<file path="src/rtl/control_sequencer.sv">
// Hardwired Mini SRC control unit: steps through the fetch/execute T-states and
// decodes the current state and IR into every datapath strobe and the ALU opcode.
module control_sequencer #(
  parameter logic [4:0] PC_INC_OP = 5'b11111
) (
  input  logic        clk,
  input  logic        clr,
  input  logic [31:0] ir,
  input  logic        mem_ready,
  output logic [15:0] Rin,
  output logic [15:0] Rout,
  output logic        Pen,
  output logic        Pout,
  output logic        MARen,
  output logic        MDRen,
  output logic        MDROut,
  output logic        Read,
  output logic        IRen,
  output logic        Yen,
  output logic        ZLOen,
  output logic        ZHIen,
  output logic        ZLOout,
  output logic        ZHIout,
  output logic        HIen,
  output logic        LOen,
  output logic [4:0]  alu_control,
  output logic        run,
  output logic        illegal
);

  localparam logic [3:0] StReset = 4'd0;
  localparam logic [3:0] StT0    = 4'd1;
  localparam logic [3:0] StT1    = 4'd2;
  localparam logic [3:0] StT2    = 4'd3;
  localparam logic [3:0] StT3    = 4'd4;
  localparam logic [3:0] StT4    = 4'd5;
  localparam logic [3:0] StT5    = 4'd6;
  localparam logic [3:0] StT6    = 4'd7;
  localparam logic [3:0] StHalt  = 4'd8;

  localparam logic [4:0] OpAluLast = 5'b01000;
  localparam logic [4:0] OpMul     = 5'b01111;
  localparam logic [4:0] OpDiv     = 5'b10000;
  localparam logic [4:0] OpNop     = 5'b11010;
  localparam logic [4:0] OpHalt    = 5'b11011;

  logic [3:0] state_q, state_d;

  logic [4:0] opcode;
  logic [3:0] ra, rb, rc;
  logic       is_alu, is_muldiv, is_nop, is_halt;

  assign opcode    = ir[31:27];
  assign ra        = ir[26:23];
  assign rb        = ir[22:19];
  assign rc        = ir[18:15];
  assign is_alu    = (opcode <= OpAluLast);
  assign is_muldiv = (opcode == OpMul) || (opcode == OpDiv);
  assign is_nop    = (opcode == OpNop);
  assign is_halt   = (opcode == OpHalt);

  always_ff @(posedge clk) begin
    if (clr) begin
      state_q <= StReset;
    end else begin
      state_q <= state_d;
    end
  end

  always_comb begin
    state_d = StReset;
    case (state_q)
      StReset: state_d = StT0;
      StT0:    state_d = StT1;
      StT1:    state_d = mem_ready ? StT2 : StT1;
      StT2:    state_d = StT3;
      StT3: begin
        if (is_alu || is_muldiv) begin
          state_d = StT4;
        end else if (is_halt) begin
          state_d = StHalt;
        end else begin
          state_d = StT0;
        end
      end
      StT4:    state_d = (is_alu || is_muldiv) ? StT5 : StT0;
      StT5:    state_d = is_muldiv ? StT6 : StT0;
      StT6:    state_d = StT0;
      StHalt:  state_d = StHalt;
      default: state_d = StReset;
    endcase
  end

  always_comb begin
    Rin         = '0;
    Rout        = '0;
    Pen         = 1'b0;
    Pout        = 1'b0;
    MARen       = 1'b0;
    MDRen       = 1'b0;
    MDROut      = 1'b0;
    Read        = 1'b0;
    IRen        = 1'b0;
    Yen         = 1'b0;
    ZLOen       = 1'b0;
    ZHIen       = 1'b0;
    ZLOout      = 1'b0;
    ZHIout      = 1'b0;
    HIen        = 1'b0;
    LOen        = 1'b0;
    alu_control = 5'b00000;
    run         = 1'b0;
    illegal     = 1'b0;
    case (state_q)
      StT0: begin
        run         = 1'b1;
        Pout        = 1'b1;
        MARen       = 1'b1;
        ZLOen       = 1'b1;
        alu_control = PC_INC_OP;
      end
      // Held through memory stalls; reloading PC from an unchanged ZLO is harmless.
      StT1: begin
        run    = 1'b1;
        ZLOout = 1'b1;
        Pen    = 1'b1;
        Read   = 1'b1;
        MDRen  = 1'b1;
      end
      StT2: begin
        run    = 1'b1;
        MDROut = 1'b1;
        IRen   = 1'b1;
      end
      StT3: begin
        run = 1'b1;
        if (is_alu) begin
          Rout = 16'h0001 << rb;
          Yen  = 1'b1;
        end else if (is_muldiv) begin
          Rout = 16'h0001 << ra;
          Yen  = 1'b1;
        end else if (!is_nop && !is_halt) begin
          illegal = 1'b1;
        end
      end
      StT4: begin
        run = 1'b1;
        if (is_alu) begin
          Rout        = 16'h0001 << rc;
          ZLOen       = 1'b1;
          alu_control = opcode + 5'd1;
        end else if (is_muldiv) begin
          Rout        = 16'h0001 << rb;
          ZLOen       = 1'b1;
          ZHIen       = 1'b1;
          alu_control = opcode + 5'd1;
        end
      end
      StT5: begin
        run = 1'b1;
        if (is_alu) begin
          ZLOout = 1'b1;
          Rin    = 16'h0001 << ra;
        end else if (is_muldiv) begin
          ZLOout = 1'b1;
          LOen   = 1'b1;
        end
      end
      StT6: begin
        run    = 1'b1;
        ZHIout = 1'b1;
        HIen   = 1'b1;
      end
      default: ;
    endcase
  end

endmodule

</file>
<file path="config.mk">
export PLATFORM = asap7
export DESIGN_NAME = control_sequencer
export DESIGN_NICKNAME = d
export VERILOG_FILES = /design/src/rtl/control_sequencer.sv
export SDC_FILE = /design/constraint.sdc
export NUM_CORES = 1
export LEC_CHECK = 0
export BUFFER_PORTS_ARGS = -buffer_cell BUFx3_ASAP7_75t_R
export CAP_MARGIN = 5
export CELL_PAD_IN_SITES_DETAIL_PLACEMENT = 2
export CELL_PAD_IN_SITES_GLOBAL_PLACEMENT = 2
export CORE_ASPECT_RATIO = 1.75
export CORE_MARGIN = 1
export CORE_UTILIZATION = 23
export CORNER = WC
export CTS_BUF_LIST = BUFx8_ASAP7_75t_R BUFx16f_ASAP7_75t_R
export CTS_CLUSTER_SIZE = 28
export DETAILED_ROUTE_END_ITERATION = 12
export GPL_TIMING_DRIVEN = 0
export PLACE_DENSITY_LB_ADDON = 0.3
export SYNTH_ARGS = -nofsm -noshare
export SYNTH_HDL_FRONTEND = slang
export SYNTH_SLANG_ARGS = --single-unit
export TNS_END_PERCENT = 20
</file>
<file path="constraint.sdc">
# times in ps, capacitances in fF
create_clock -name clk -period 510 [get_ports clk]
set_clock_uncertainty 20 [all_clocks]
set_input_delay 102 -clock clk [delete_from_list [all_inputs] [get_ports clk]]
set_output_delay 102 -clock clk [all_outputs]
set_load 5 [all_outputs]
</file>
==> out/results.tsv, run 1 <==
stage	metric	value	unit
detailed_routing	wl_per_cell	1.97	um
place	place_congestion	0.529	
logic_synthesis	ys_ff_latch	4	
clocking	tritoncts	done	
floorplanning	die_area	116	sq um
logic_synthesis	yosys.cell_types.count	30	
clocking	clk_pin_slew	13	ps
worst_setup_path	critPathCaptureType	output pin	
power	power_per_cell_area	3110	mW/mm^2
sta	fmax	1810	MHz
global_route	grt_pass1_vias	2195	
logic_synthesis	synth_top_cell_by_area	AND4x1	
sta	timing.hold.ws	89.2	ps
floorplanning	initial_core_util	23.5	%
global_route	grt_use_total	7.33	%
worst_setup_path	cp.required	388	ps
place	dp_slack	-48.5	ps
worst_setup_path	path_max_fanout	10	
power	power	0.0000896	W
logic_synthesis	synth_ff_type	DFFHQNx1	
floorplanning	fp.dieW	8.57	um
worst_setup_path	path_cells	INVx2 > AND4x2 > BUFx6f > BUFx6f > AND3x1 > AO221x1 > BUFx3	
final_layout	top_regs	state_q (4)	
place	hpwl	566	um
floorplanning	ios	88	
worst_setup_path	crit_path_start_kind	flop	
logic_synthesis	syn_area_per_cell	0.0983	sq um
worst_setup_path	crit_top_cell	BUFx6f	
sta	slew_viol_final	0	
worst_setup_path	worst_r2r_path_depth	7	
sta	tightest_slew	90.2	ps
sta	finalCriticalPeriod	551	ps
global_route	grt_pass1_wl	1090	um
detailed_routing	wl_m3	393	um
logic_synthesis	synth_top_area_share	12.3	%
detailed_routing	dr.first_iter.drc_count	36	
logic_synthesis	async_flop_share	0	%
logic_synthesis	syn_area	17.4	sq um
detailed_routing	vias	2067	
power	p_leak	539	nW
final_layout	antenna_cells	0	
sta	fin_crit_sh	108	%
run_status	violations	setup timing	
clocking	cts_buffers	3	
sta	setup_viol	28	
clocking	cts.path.max_buffers	2	
run_status	status	complete, but fails checks	
worst_setup_path	critical_path.slowest_cell	DFFHQNx1	
detailed_routing	viasPerCell	5.94	
logic_synthesis	syn_inst	177	
logic_synthesis	synth_area_leaders	AND4x1 (12%), AND3x1 (12%), AND2x2 (7.5%)	
final_layout	drive_gt1_share	61.7	%
clocking	root_buffer	BUFx8	
floorplanning	num_rows	42	
logic_synthesis	syn_nets	212	
clocking	cts_max_level	1	
sta	relSlewSlack	71.8	%
detailed_routing	routed_wl	686	um
final_layout	largest_reg_flops	4	
detailed_routing	drc_errors	0	
global_route	grt_overflow_total	0	
logic_synthesis	synth_common_cells	AND3x1 (23), AND4x1 (21), INVx1 (20)	
final_layout	regMostFlops	state_q	
floorplanning	core-area	74.1	sq um
flow_run	cap_viol_max_count	0	
detailed_routing	ant_nets	0	
worst_hold_path	hold_depth	4	
clocking	cts_sinks	4	
detailed_routing	routed-wl-m4	38	um
worst_setup_path	crit_arrival	429	ps
floorplanning	die_h	13.5	um
detailed_routing	firstDrtPassIters	4	
worst_setup_path	crit_type	flop to output pin	
power	peakVddDrop	0.736	mV
logic_synthesis	synth.most_common_cell	AND3x1	
worst_setup_path	max_stage_delay	103	ps
detailed_routing	drt-m2-wl	213	um
global_route	grt_max_degree	11	
sta	worst_slack	-41.3	ps
final_layout	final_net_count	301	
sta	hold_violations	0	
worst_hold_path	min_path_type	input port to flop	
final_layout	final_util	38.8	%
place	io_buffer_count	71	
logic_synthesis	synth-warning-count	1	
final_layout	syn2layout_area_growth	65.5	%
sta	rsz0062_at_grt	true	
logic_synthesis	yosysSeqAreaShare	6.71	%
clocking	clock_latency	57	ps
per-stage QoR:
step	setup TNS, ps	std cells	instance area, sq um
2_1_floorplan	0	177	17.4
6_report	-833	348	28.8
5_1_grt	-1224	348	28.8
3_5_place_dp	-1033	332	26.1
4_1_cts	-827	348	28.7
3_3_place_gp	-959	332	26.1
path summary, 6_finish.rpt:
check	from	endpoint	slack, ps
setup / recovery	state_q[2]$_SDFF_PP0_	Rout[6]	-41
hold / removal	clr	state_q[2]$_SDFF_PP0_	89
setup reg to reg	state_q[2]$_SDFF_PP0_	state_q[2]$_SDFF_PP0_	125
hold reg to reg	state_q[3]$_SDFF_PP0_	state_q[3]$_SDFF_PP0_	109
worst max-delay path, delay by kind of cell, from the launching register on:
kind / cells / cell delay [ps]
compound gates: 1 / 44
buf+inv: 4 / 124
flops: 1 / 103
simple gates: 2 / 99
cells by family after synthesis:
| logic type | after synthesis | share of synthesized area, % |
|---|---|---|
| DFF | 4 | 6.71 |
| buffers and inverters | 38 | 14.0 |
| AOI/OAI and AO/OA | 47 | 30.7 |
| and+or+nand+nor | 85 | 45.9 |
| xor gates and xnor gates | 3 | 2.77 |
routing by layer:
layer | GRT usage (%) | vias up | share of wire, %
M1 | - | 833 | -
M2 | 11.8 | 1096 | 31
M3 | 18.5 | 95 | 57
M4 | 1.70 | 43 | 5.5
M5 | 3.05 | 0 | 6.0
M6 | 0 | 0 | 0
M7 | 0 | - | 0
placed cells by master (no fill, tap or decap), types with 5 or more instances in the layout:
| cell type | instances |
|---|---|
| BUFx3 | 64 |
| AND3x1 | 21 |
| BUFx2 | 21 |
| INVx1 | 18 |
| BUFx6f | 16 |
| AND4x1 | 16 |
| AND2x2 | 14 |
| AO21x1 | 13 |
| NOR2x1 | 10 |
| OA21x2 | 9 |
| AO32x1 | 8 |
| AO221x2 | 7 |
| AND4x2 | 6 |
| OR2x2 | 5 |
| OA211x2 | 5 |
repair_timing:
item / 4_1_cts / 5_1_grt
gates resized for setup: 38 / 3
gates cloned: 1 / 0
hold buffers: 0 / 0
setup buffers: 13 / 0
pin swaps: 16 / 4
setup endpoints to repair: 38 / 38
power breakdown:
group	switching (W)	total (W)	leakage [nW]	internal (W)
Clock	0.00000317	0.0000187	9.90	0.0000155
Combinational	0.0000322	0.0000610	518	0.0000282
Sequential	0.000000753	0.00000999	10.7	0.00000922
area by class of cell:
cell class	count	area (sq um)
flip-flops and latches	4	1.17
well taps	84	2.45
inverters	20	0.904
repair buffers	85	7.84
plain buffers	17	1.74
multi-input cells	135	14.2
clock buffers	3	0.525
fillers	551	45.3
(Power assumes the default switching activity.)
==> run 2: changes to the inputs <==
ABC_AREA = 1   (was not set)
CORE_UTILIZATION = 29   (was 23)
==> run 2 against run 1 <==
The run still ends with setup timing unresolved. Die area up 29%. Synthesized cell count rose by 66%. Combinational power increased by 16%. Sequential share of layout area down 1.3 points. Cell count grew 37%. Largest cell class unchanged. Clock power about the same. Critical path depth up 2. Setup slack improved by 9.7 ps. Area after synthesis up 73%. Count of clock-buffer cells in the layout stayed put. Critical path type unchanged.
==> out/results.tsv, run 2 <==
stage	metric	value	unit
run_status	status	complete, but fails checks	
run_status	violations	setup timing	
power	peakVddDrop	0.512	mV
clocking	cts.path.max_buffers	2	
detailed_routing	drc_errors	0	
logic_synthesis	yosys.cell_types.count	27	
power	power_frac_seq	10.1	%
final_layout	regMostFlops	state_q	
power	swShare	47.0	%
worst_setup_path	r2r_start	state_q[1]$_SDFF_PP0_	
final_layout	seq_area	1.17	sq um
worst_setup_path	crit_type	flop to output pin	
sta	relSlewSlack	70.7	%
place	place_congestion	0.536	
worst_setup_path	crit_path_start_kind	flop	
sta	fmax	1850	MHz
final_layout	drive_gt1_share	43.3	%
sta	tightest_slew	93.6	ps
worst_setup_path	path_max_fanout	6	
clocking	root_buffer	BUFx8	
final_layout	nFillCells	725	
worst_setup_path	r2r-end	state_q[2]$_SDFF_PP0_	
logic_synthesis	synth_compound_area_share	20.3	%
sta	fin_crit_sh	106	%
worst_setup_path	crit_arrival	420	ps
floorplanning	core-area	101	sq um
detailed_routing	dr.first_iter.drc_count	19	
global_route	grt_overflow_total	0	
logic_synthesis	synth_xor_area_share	1.07	%
sta	finalCriticalPeriod	542	ps
worst_hold_path	hp-start	ir[27]	
floorplanning	die_area	150	sq um
logic_synthesis	async_flop_share	0	%
sta	hold_violations	0	
floorplanning	num_rows	49	
clocking	clk_pin_slew	13	ps
floorplanning	initial_core_util	29.8	%
final_layout	antenna_cells	0	
worst_setup_path	worst_r2r_path_depth	9	
detailed_routing	firstDrtPassIters	2	
worst_setup_path	path_cells	INVx2 > BUFx6f > NAND3x2 > AOI21x1 > BUFx6f > BUFx6f > NAND2x1 > NAND3x1 > BUFx3	
logic_synthesis	syn_area_per_cell	0.102	sq um
final_layout	final_util	42.2	%
worst_hold_path	hold_depth	3	
sta	worst_slack	-31.6	ps
power	p_int	0.0000522	W
global_route	grt_use_total	7.42	%
worst_setup_path	r2r_setup_slack	152	ps
detailed_routing	ant_nets	0	
power	power_per_cell_area	2350	mW/mm^2
logic_synthesis	yosysSeqAreaShare	3.89	%
clocking	cts_buffers	3	
floorplanning	ios	88	
logic_synthesis	syn_inst	293	
detailed_routing	vias	2686	
logic_synthesis	synthAdderAreaFrac	0	%
logic_synthesis	synth_common_cells	NOR2x1 (54), INVx1 (36), NAND2x1 (34)	
detailed_routing	wl_per_cell	1.92	um
sta	fin_setup_tns	-724	ps
clocking	tritoncts	done	
place	hpwl	779	um
worst_hold_path	min_path_type	input port to flop	
final_layout	mostFrequentLayoutCell	BUFx3	
flow_run	cap_viol_max_count	0	
sta	rsz0062_at_grt	true	
logic_synthesis	synth_simple_gate_area_share	60.9	%
final_layout	multi_input_area	25.2	sq um
worst_setup_path	cp.required	388	ps
floorplanning	fp.dieW	9.69	um
logic_synthesis	ys_ff_latch	4	
place	dp_slack	-50.8	ps
logic_synthesis	synth_area_leaders	NOR2x1 (16%), NAND3x1 (12%), NAND2x1 (9.9%)	
logic_synthesis	syn_nets	328	
logic_synthesis	syn_area	30.0	sq um
clocking	cts_sinks	4	
sta	slew_viol_final	0	
detailed_routing	routed_wl	917	um
logic_synthesis	synth_top_cell_by_area	NOR2x1	
global_route	grt_max_degree	11	
global_route	grt_pass1_vias	2919	
global_route	grt_pass1_wl	1450	um
detailed_routing	viasPerCell	5.63	
final_layout	top_regs	state_q (4)	
final_layout	largest_reg_flops	4	
logic_synthesis	synth_top_area_share	15.7	%
final_layout	final_net_count	416	
logic_synthesis	synth-warning-count	1	
clocking	clock_latency	57	ps
power	combPwrFrac	71.1	%
clocking	cts_max_level	1	
worst_setup_path	critical_path.slowest_cell	DFFHQNx1	
worst_hold_path	hold_end	state_q[0]$_SDFF_PP0_	
worst_setup_path	max_stage_delay	94	ps
worst_setup_path	crit_top_cell	BUFx6f	
logic_synthesis	synth_ff_type	DFFHQNx1	
logic_synthesis	synth_comb_area_leader	simple AND/OR/NAND/NOR gates	
final_layout	syn2layout_area_growth	41.7	%
power	p_clk_share	18.8	%
floorplanning	die_h	15.5	um
final_layout	most-common-layout-cells	BUFx3 (66), NOR2x1 (51), NAND2x1 (31)	
place	io_buffer_count	67	
power	p_switching	0.0000470	W
worst_setup_path	critPathCaptureType	output pin	
power	p_leak	658	nW
sta	setup_viol	30	
logic_synthesis	synth.most_common_cell	NOR2x1	
run 2: cell types whose count changed in the layout (fill, tap and decap cells not counted), sizes merged, moves of 14 or more:
cell,delta
NAND3,+25
NAND2,+45
AND4,-14
AOI21,+15
AND3,-17
INV,+21
NOR2,+46
OAI21,+22
run 2: cells by family (layout without fill, tap and decap cells):
family,count (synthesis),after routing
buffers and inverters,65,151
AO/OA/AOI/OAI,51,51
flip-flops,4,4
XOR/XNOR,2,2
AND/OR/NAND/NOR,171,171
run 2: worst max path at each step:
stage,start,to,slack (ps)
finish,state_q[0]$_SDFF_PP0_,Rout[2],-32
global route,state_q[0]$_SDFF_PP0_,Rout[2],-49
CTS,state_q[3]$_SDFF_PP0_,Rout[5],-26
global placement,ir[29],Rout[5],-47
detailed placement,ir[29],Rout[5],-51
floorplan,ir[27],Rout[5],12
run 2: power groups by stage:
stage	Clock, W	Combinational (W)	Sequential (W)
floorplan	0	0.0000462	0.00000998
global route	0.0000190	0.0000742	0.0000102
global placement	0	0.0000638	0.0000100
detailed placement	0	0.0000643	0.0000100
finish	0.0000187	0.0000710	0.0000101
CTS	0.0000189	0.0000702	0.0000100
run 2: per-stage QoR:
stage	total power (W)	instance area (sq um)	std cells	hold slack, ps
6_report	0.0000999	42.5	477	75.4
5_1_grt	0.000103	42.5	477	80.3
3_5_place_dp	0.0000744	38.7	458	77.5
4_1_cts	0.0000991	41.2	473	75.3
3_3_place_gp	0.0000738	38.7	458	75.2
2_1_floorplan	0.0000562	30.0	293	70.6
run 2: layout make-up:
class                      instances  share of cell area [%]
tap                               98                    6.72
sequential                         4                    2.74
clock buffer                       3                    1.23
buffer                            24                    6.75
inverter                          41                    4.93
timing repair buffer              83                    18.4
multi-input combinational        224                    59.2
run 2: critical path, delay by kind of cell, from the launching register on:
| family | cells | cell delay, ps |
|---|---|---|
| and+or+nand+nor | 3 | 63 |
| DFF | 1 | 94 |
| AOI/OAI and AO/OA | 1 | 34 |
| buffers and inverters | 5 | 168 |
run 2: repair_timing:
| item | CTS | global route |
|---|---|---|
| setup endpoints to repair | 42 | 44 |
| endpoints found under the hold margin | 0 | 0 |
| gates cloned | 0 | 1 |
| resized for setup | 23 | 29 |
| setup buffers | 12 | 3 |
| hold buffers | 0 | 0 |
| pin swaps | 4 | 12 |
run 2: routing by layer:
layer	track usage, %	wire length [um]
M6	0	0
M5	1.47	29
M3	20.0	573
M2	11.6	271
M4	1.73	43
M7	0	0
==> run 3: changes to the inputs <==
--- a/constraint.sdc
+++ b/constraint.sdc
@@ -4,3 +4,3 @@
 set_input_delay 102 -clock clk [delete_from_list [all_inputs] [get_ports clk]]
 set_output_delay 102 -clock clk [all_outputs]
-set_load 5 [all_outputs]
+set_load 0.5 [all_outputs]
==> run 3 against run 2 <==
The flow still finishes with violations (setup timing). Cell area fell by 2.4%. Clock power barely moved. Critical endpoint is now Rout[5]. Sequential share of layout area rose by 0.066 points. Power fell by 13%. Die area did not move. Combinational power fell by 19%. First-iteration DRC count fell by 47%. Largest power group unchanged. Register-to-register slack improved by 2 ps. Core utilization fell by 1.0 points. Setup slack improved by 15 ps.
==> out/results.tsv, run 3 (same netlist as run 2, synthesis figures left out) <==
stage	metric	value	unit
floorplanning	fp.dieW	9.69	um
global_route	grt_overflow_total	0	
detailed_routing	drc_errors	0	
floorplanning	initial_core_util	29.8	%
detailed_routing	firstDrtPassIters	2	
sta	rsz0062_at_grt	true	
detailed_routing	wl_per_cell	1.88	um
global_route	grt_max_degree	11	
detailed_routing	vias	2632	
flow_run	cap_viol_max_count	0	
floorplanning	core-area	101	sq um
final_layout	nFillCells	724	
worst_setup_path	max_stage_delay	93	ps
worst_setup_path	crit_type	flop to output pin	
worst_setup_path	crit_buf_inv	4	
final_layout	multi_input_area	25.0	sq um
sta	timing.hold.ws	74.6	ps
place	dp_slack	-39.6	ps
run_status	violations	setup timing	
global_route	grt_use_total	7.38	%
final_layout	drive_gt1_share	41.2	%
power	peakVddDrop	0.480	mV
sta	fin_crit_sh	103	%
worst_setup_path	critical_path.slowest_cell	DFFHQNx1	
detailed_routing	viasPerCell	5.55	
clocking	clock_latency	57	ps
place	io_buffer_count	67	
clocking	cts_sinks	4	
power	power_per_cell_area	2090	mW/mm^2
floorplanning	num_rows	49	
final_layout	syn2layout_area_growth	38.4	%
final_layout	regMostFlops	state_q	
run_status	status	complete, but fails checks	
detailed_routing	ant_nets	0	
final_layout	final_area	41.5	sq um
sta	setup_viol	31	
final_layout	top_regs	state_q (4)	
worst_setup_path	critPathCaptureType	output pin	
place	place_congestion	0.536	
detailed_routing	dr.first_iter.drc_count	10	
clocking	cts_max_level	1	
final_layout	largest_reg_flops	4	
sta	worst_slack	-16.7	ps
clocking	cts.path.max_buffers	2	
floorplanning	ios	88	
clocking	tritoncts	done	
worst_setup_path	crit_arrival	405	ps
floorplanning	die_h	15.5	um
sta	finalCriticalPeriod	527	ps
clocking	clk_pin_slew	13	ps
place	post_dp_cell_area	38.7	sq um
sta	relSlewSlack	71.1	%
worst_hold_path	min_path_type	input port to flop	
place	hpwl	779	um
sta	fmax	1900	MHz
clocking	root_buffer	BUFx8	
global_route	grt_pass1_wl	1440	um
sta	hold_violations	0	
clocking	cts_buffers	3	
floorplanning	die_area	150	sq um
final_layout	mostFrequentLayoutCell	BUFx3	
worst_setup_path	critical_path.top_delay_family	buffers and inverters	
worst_setup_path	path_max_fanout	10	
final_layout	final_net_count	413	
final_layout	most-common-layout-cells	BUFx3 (69), NOR2x1 (53), NAND2x1 (32)	
detailed_routing	routed_wl	892	um
power	p_leak	614	nW
worst_setup_path	cp.required	388	ps
worst_setup_path	path_cells	INVx2 > BUFx6f > NAND3x2 > AOI21x1 > BUFx12f > AOI22x1 > NAND2x2 > BUFx3	
global_route	grt_pass1_vias	2905	
sta	tightest_slew	92.5	ps
final_layout	antenna_cells	0	
final_layout	seq_area	1.17	sq um
sta	slew_viol_final	0	
worst_setup_path	crit_path_start_kind	flop	
final_layout	final_util	41.2	%
-- run 3: changes by cell type in the layout (fill, tap and decap cells not counted), moves of 2 or more --
cell	before	now
NOR2x1	51	53
BUFx3	66	69
NOR2x2	6	4
BUFx2	18	21
INVx2	9	6
INVx1	28	31
BUFx6f	16	11
BUFx4f	2	0
-- run 3: power by group --
part | total (W) | leakage [nW] | switching [W] | internal (W)
Clock | 0.0000188 | 9.90 | 0.00000326 | 0.0000155
Sequential | 0.0000101 | 10.8 | 0.000000941 | 0.00000914
Combinational | 0.0000578 | 593 | 0.0000300 | 0.0000272
Total | 0.0000867 | 614 | 0.0000342 | 0.0000519
-- run 3: what timing repair did --
item,in CTS,in global routing
pin swaps,2,5
resized for setup,21,9
endpoints found under the setup margin,40,35
setup buffers,13,0
hold buffers,0,0
-- run 3: final timing paths --
check	from	end	slack, ps	cells past startpoint
min	ir[27]	state_q[0]$_SDFF_PP0_	75	3
max reg2reg	state_q[3]$_SDFF_PP0_	state_q[2]$_SDFF_PP0_	154	8
min reg2reg	state_q[3]$_SDFF_PP0_	state_q[3]$_SDFF_PP0_	97	2
max	state_q[0]$_SDFF_PP0_	Rout[5]	-17	8
-- run 3: cell type report --
type                    instances  area share, %
well taps                      98           6.88
plain buffers                  24           6.88
clock buffers                   3           1.26
flip-flops and latches          4           2.81
multi-input cells             224           60.2
repair buffers                 80           17.1
inverters                      41           4.88
-- run 3: per-stage QoR --
stage	setup TNS [ps]	instances	power [W]
after floorplan	0	293	0.0000436
after global placement	-722	458	0.0000610
after detailed placement	-848	458	0.0000615
after CTS	-350	474	0.0000870
after global routing	-897	474	0.0000904
final	-352	474	0.0000867
-- run 3: metal layers --
metal	wire length [um]	part of all wire, %	global-route usage [%]	up-vias
M1	-	-	-	1104
M2	269	30	11.6	1395
M3	551	62	20.0	96
M4	43	4.8	1.73	37
M5	27	3.0	1.33	0
M6	0	0	0	0
M7	0	0	0	-
-- run 3: worst register-to-register path: cells and delay by family, from the launching register on --
family | cells | stage delay (ps)
and+or+nand+nor | 3 | 97
buffers and inverters | 3 | 84
DFF | 1 | 84
AOI/OAI and AO/OA | 2 | 49
